===== config.mk =====
export PLATFORM = asap7
export DESIGN_NAME = cnn_layer_sequencer
export DESIGN_NICKNAME = d
export VERILOG_FILES = /design/src/rtl/cnn_layer_sequencer.sv
export SDC_FILE = /design/constraint.sdc
export NUM_CORES = 1
export LEC_CHECK = 0
export BUFFER_PORTS_ARGS = -buffer_cell BUFx2_ASAP7_75t_R
export CORE_MARGIN = 3
export CORE_UTILIZATION = 50
export CORNER = WC
export CTS_CLUSTER_DIAMETER = 8
export DETAILED_ROUTE_END_ITERATION = 16
export GPL_TIMING_DRIVEN = 1
export PLACE_DENSITY = 0.91
export SYNTH_ARGS = -nofsm -noshare
export SYNTH_HDL_FRONTEND = slang
export SYNTH_SLANG_ARGS = --single-unit

===== constraint.sdc =====
# times in ps, capacitances in fF
create_clock -name clk -period 900 [get_ports clk]
set_input_delay 90 -clock clk [delete_from_list [all_inputs] [get_ports clk]]
set_output_delay 90 -clock clk [all_outputs]
set_load 2 [all_outputs]

===== src/rtl/cnn_layer_sequencer.sv =====
// Phase sequencer: launches the L0 conv engine, then runs 2x2 max-pool (L1) and flatten (L2).
// Flatten phase is built only when CNN_SEQ_FLATTEN_EN is defined; IMG_W must be a power of two.
module cnn_layer_sequencer #(
  parameter int IMG_W = 64,
  parameter int DW    = 20,
  parameter int AW    = 12
) (
  input  logic          clk,
  input  logic          reset,
  input  logic          ready,
  output logic          busy,
  output logic          conv_start,
  input  logic          conv_done,
  input  logic [2:0]    conv_csel,
  input  logic          conv_crd,
  input  logic          conv_cwr,
  input  logic [AW-1:0] conv_caddr_rd,
  input  logic [AW-1:0] conv_caddr_wr,
  input  logic [DW-1:0] conv_cdata_wr,
  output logic [2:0]    csel,
  output logic          crd,
  output logic          cwr,
  output logic [AW-1:0] caddr_rd,
  output logic [AW-1:0] caddr_wr,
  output logic [DW-1:0] cdata_wr,
  input  logic [DW-1:0] cdata_rd
);

  localparam int HW = IMG_W / 2;
  localparam int CW = $clog2(HW);

  localparam logic [2:0] SEL_NONE = 3'b000;
  localparam logic [2:0] SEL_L0K0 = 3'b001;
  localparam logic [2:0] SEL_L0K1 = 3'b010;
  localparam logic [2:0] SEL_L1K0 = 3'b011;
  localparam logic [2:0] SEL_L1K1 = 3'b100;
`ifdef CNN_SEQ_FLATTEN_EN
  localparam logic [2:0] SEL_L2   = 3'b101;
`endif

  typedef enum logic [2:0] {
    IDLE    = 3'd0,
    CONV    = 3'd1,
    POOL_RD = 3'd2,
    POOL_WR = 3'd3,
`ifdef CNN_SEQ_FLATTEN_EN
    FLAT_RD = 3'd4,
    FLAT_WR = 3'd5,
`endif
    DONE    = 3'd6
  } state_t;

  state_t          state_q, state_d;
  logic            conv_start_q, conv_start_d;
  logic            busy_q, busy_d;
  logic            k_q, k_d;
  logic [CW-1:0]   r_q, r_d;
  logic [CW-1:0]   c_q, c_d;
  logic [1:0]      j_q, j_d;
  logic [DW-1:0]   max_q, max_d;

  logic            last_c_s;
  logic            last_r_s;
  logic [DW-1:0]   pool_max_s;

  assign last_c_s   = (c_q == CW'(HW - 1));
  assign last_r_s   = (r_q == CW'(HW - 1));
  assign pool_max_s = (cdata_rd > max_q) ? cdata_rd : max_q;

  assign busy       = busy_q;
  assign conv_start = conv_start_q;

  // State, index counters and running max.
  always_ff @(posedge clk or negedge reset) begin
    if (!reset) begin
      state_q      <= IDLE;
      conv_start_q <= 1'b0;
      busy_q       <= 1'b0;
      k_q          <= 1'b0;
      r_q          <= '0;
      c_q          <= '0;
      j_q          <= 2'd0;
      max_q        <= '0;
    end else begin
      state_q      <= state_d;
      conv_start_q <= conv_start_d;
      busy_q       <= busy_d;
      k_q          <= k_d;
      r_q          <= r_d;
      c_q          <= c_d;
      j_q          <= j_d;
      max_q        <= max_d;
    end
  end

  // Next-state, counter advance and running-max update.
  always_comb begin
    state_d = state_q;
    k_d     = k_q;
    r_d     = r_q;
    c_d     = c_q;
    j_d     = j_q;
    max_d   = max_q;
    case (state_q)
      IDLE: begin
        if (ready) state_d = CONV;
        else       state_d = IDLE;
      end
      CONV: begin
        if (conv_done) begin
          state_d = POOL_RD;
          k_d     = 1'b0;
          r_d     = '0;
          c_d     = '0;
          j_d     = 2'd0;
        end else begin
          state_d = CONV;
        end
      end
      POOL_RD: begin
        j_d = j_q + 2'd1;
        // Datum 0 arrives while j=1 is being issued; it seeds the max.
        if (j_q == 2'd1)      max_d = cdata_rd;
        else if (j_q != 2'd0) max_d = pool_max_s;
        else                  max_d = max_q;
        if (j_q == 2'd3) state_d = POOL_WR;
        else             state_d = POOL_RD;
      end
      POOL_WR: begin
        state_d = POOL_RD;
        j_d     = 2'd0;
        if (last_c_s) begin
          c_d = '0;
          if (last_r_s) begin
            r_d = '0;
            if (k_q) begin
              k_d = 1'b0;
`ifdef CNN_SEQ_FLATTEN_EN
              state_d = FLAT_RD;
`else
              state_d = DONE;
`endif
            end else begin
              k_d = 1'b1;
            end
          end else begin
            r_d = r_q + CW'(1);
          end
        end else begin
          c_d = c_q + CW'(1);
        end
      end
`ifdef CNN_SEQ_FLATTEN_EN
      FLAT_RD: begin
        state_d = FLAT_WR;
      end
      FLAT_WR: begin
        state_d = FLAT_RD;
        if (!k_q) begin
          k_d = 1'b1;
        end else begin
          k_d = 1'b0;
          if (last_c_s && last_r_s) begin
            state_d = DONE;
            r_d     = '0;
            c_d     = '0;
          end else if (last_c_s) begin
            c_d = '0;
            r_d = r_q + CW'(1);
          end else begin
            c_d = c_q + CW'(1);
          end
        end
      end
`endif
      DONE: begin
        state_d = IDLE;
      end
      default: begin
        state_d = IDLE;
      end
    endcase
    conv_start_d = (state_q == IDLE) && ready;
    busy_d       = (state_d != IDLE) && (state_d != DONE);
  end

  // Memory port: conv pass-through in CONV, sequencer traffic otherwise.
  always_comb begin
    csel     = SEL_NONE;
    crd      = 1'b0;
    cwr      = 1'b0;
    caddr_rd = '0;
    caddr_wr = '0;
    cdata_wr = '0;
    case (state_q)
      CONV: begin
        csel     = conv_csel;
        crd      = conv_crd;
        cwr      = conv_cwr;
        caddr_rd = conv_caddr_rd;
        caddr_wr = conv_caddr_wr;
        cdata_wr = conv_cdata_wr;
      end
      POOL_RD: begin
        crd      = 1'b1;
        csel     = k_q ? SEL_L0K1 : SEL_L0K0;
        // {r, j[1], c, j[0]} = (2r + j[1]) * IMG_W + 2c + j[0]
        caddr_rd = AW'({r_q, j_q[1], c_q, j_q[0]});
      end
      POOL_WR: begin
        cwr      = 1'b1;
        csel     = k_q ? SEL_L1K1 : SEL_L1K0;
        caddr_wr = AW'({r_q, c_q});
        cdata_wr = pool_max_s;
      end
`ifdef CNN_SEQ_FLATTEN_EN
      FLAT_RD: begin
        crd      = 1'b1;
        csel     = k_q ? SEL_L1K1 : SEL_L1K0;
        caddr_rd = AW'({r_q, c_q});
      end
      FLAT_WR: begin
        cwr      = 1'b1;
        csel     = SEL_L2;
        caddr_wr = AW'({r_q, c_q, k_q});
        cdata_wr = cdata_rd;
      end
`endif
      default: begin
        csel = SEL_NONE;
      end
    endcase
  end

endmodule


==> reports/qor.csv <==
stage;metric;value;unit
clock_tree;cts-root-buf;BUFx2;
yosys;synth_seq_cells;38;
die;rows;34;
timing;final_max_slew_viol_count;0;
timing;hold_violations;0;
yosys;syn-instance-count;385;
place;port_buffers;123;
clock_tree;cts.clk_slew.worst_paths;56;ps
final_layout;final_layout_size_suffix_gt1_share;42.0;%
detailed_routing;totalWireLength;1380;um
worst_setup_path;start_kind;flip-flop;
global_routing;grt_max_degree;39;
outcome;status;complete, no violations;
die;start_util;53.1;%
die;fp.dieArea;246;um^2
power;ir_drop;0.00224;V
worst_setup_path;critPathCaptureType;output pin;
global_routing;grt_pass1_vias;3909;
detailed_routing;drc;0;
worst_setup_path;crit_path_max_fanout;21;
detailed_routing;drtIter0Drc;166;
yosys;synth_area_leaders;DFFASRHQNx1 (31%), AND3x1 (8.8%), AO21x1 (7.5%), AO221x1 (6.5%), BUFx2 (6.4%);
yosys;yosysWarnings;1;
detailed_routing;via_per_inst;7.27;
place;place_congestion;0.573;
die;die_h;15.7;um
hold_path;min_path_type;in2reg;
global_routing;grt_pass1_wl;2090;um
global_routing;grt.total_usage;6.54;%
power;powerDensity;5240;nW/um^2
worst_setup_path;crit_type;reg2out;
yosys;post_synth.cell_area_avg;0.122;um^2
yosys;yosys.area.top_type;DFFASRHQNx1;
timing;fmax;1.32;GHz
die;ios;124;
timing;relSlewSlack;16.7;%
yosys;yosys.cell_types.count;33;
clock_tree;cts.repair.resized;0;
clock_tree;cts_tree;done;
final_layout;area.growth.synth_to_final;21.2;%
timing;setup_violations;0;
yosys;synth_top_area_share;30.7;%
clock_tree;cts_setup_buffers;0;
timing;rsz0062_at_grt;no;
clock_tree;clock-sinks;38;
final_layout;fin_nets;582;
timing;layout_min_cycle_time;758;ps
power;leakagePower;628;nW
clock_tree;clkLatencyLatePin;80;ps
worst_setup_path;critPathArrivalTime;668;ps
final_layout;num_antenna_cells;0;
die;die_x;15.7;um
timing;fin_tns_setup;0;ps
final_layout;fin_cells;577;
yosys;dominantRegCellSynth;DFFASRHQNx1;
yosys;synth_most_common_cell;AND3x1;
yosys;yosysSeqAreaShare;30.7;%
clock_tree;cts_buffer_depth;2;
worst_setup_path;crit_required;810;ps
place;dp_cells;570;
job;drv_cap;0;
clock_tree;cts.htree.levels;2;
timing;fin_worst_skew;7.64;ps
global_routing;grt_overflow;0;
clock_tree;holdBufCountCts;0;
detailed_routing;ant_nets;0;
yosys;synth_common_cells;AND3x1 (47), INVx1 (44), BUFx2 (41), AO21x1 (40), DFFASRHQNx1 (38);
yosys;netlist_area;46.9;um^2
detailed_routing;vias;4194;
final_layout;fill_cells;497;
yosys;synthArstFlopShare;100;%
place;dp_hpwl;1130;um
timing;period_share;84.2;%
detailed_routing;wl_per_cell;2.39;um
detailed_routing;drtPass1Iterations;4;
clock_tree;cts_buffers;5;
timing;worst_slew_pin_slew;266;ps
die;core;88.2;um^2
## logic make-up (layout without fill, tap and decap cells)
group,Yosys count,after routing,synth area share (%)
buf+inv,90,177,11.5
simple gates,121,121,23.1
other cells,1,38,0.0933
compound gates,119,119,29.1
flops,38,38,30.7
fa+ha+maj,1,1,0.280
xor+xnor,15,15,5.13
## through the flow
stage / util (%) / power, mW / hold slack [ps] / cell area (um^2) / setup slack [ps]
after floorplan: - / 0.249 / 61.8 / 48.5 / 295
after global routing: 64.4 / 0.310 / 26.6 / 56.8 / 127
after global placement: 63.7 / 0.274 / 98.4 / 56.2 / 245
after detailed placement: 63.7 / 0.278 / 102 / 56.2 / 239
after CTS: 64.4 / 0.298 / 30.6 / 56.8 / 146
final: 64.4 / 0.297 / 31.8 / 56.8 / 142
## sequential cells by signal, indices dropped and copies added (netlist names)
| register | count |
|---|---|
| max_q | 20 |
| r_q | 5 |
| busy | 1 |
| state_q | 3 |
| conv_start | 1 |
| k_q | 1 |
| j_q | 2 |
| c_q | 5 |
## cell type report
cell class,count,area (um^2),area share (%)
clock buffers,6,0.539,0.950
clock inverters,1,0.0729,0.128
inverters,44,1.92,3.39
multi-input cells,256,27.0,47.6
flip-flops and latches,38,14.4,25.4
well taps,68,1.98,3.49
tie cells,38,1.66,2.93
repair buffers,126,9.19,16.2
## worst max-delay path: stages (launching register included)
cell	delay, ps
DFFASRHQNx1	122
AO22x1	50
OA211x2	56
AO221x1	51
AO222x2	69
OA211x2	94
OR2x2	54
AO32x1	48
BUFx2	37
## power breakdown
part	switching [mW]	leakage (nW)	total, mW	internal, mW
logic	0.104	534	0.202	0.0973
clock network	0.0130	9.08	0.0207	0.00777
registers	0.0169	84.9	0.0751	0.0581
## cell usage in the layout, fill, tap and decap left out, types with 6 or more instances in the layout
master and n:
AO32x1 23, DFFASRHQNx1 38, AND3x1 47, AO22x1 6
NAND2x1 10, OR3x1 9, OA211x2 8, OR2x2 11
INVx1 44, OA21x2 11, AO21x1 40, XOR2x2 14
AND2x2 30, AO221x1 21, BUFx2 131, TIEHIx1 38
## metal layers
layer	global-route usage [%]	vias up	wire, um
M1	-	1582	-
M2	11.7	2218	397
M3	11.7	341	606
M4	6.28	53	289
M5	2.71	0	88
M6	0	0	0
M7	0	-	0
## final timing paths
path,from,to,slack (ps),depth (start not counted)
worst max-delay path,max_q[9]$_DFFE_PN0P_,cdata_wr[0],142,8
worst min-delay path,ready,conv_start$_DFF_PN0_,32,2
worst max register to register,state_q[1]$_DFF_PN0_,max_q[0]$_DFFE_PN0P_,293,6
worst min register to register,c_q[3]$_DFFE_PN0P_,c_q[3]$_DFFE_PN0P_,102,1
max in group asynchronous,reset,conv_start$_DFF_PN0_,784,1
min in group asynchronous,reset,max_q[12]$_DFFE_PN0P_,47,1
Power figures use the tool's default switching activity.
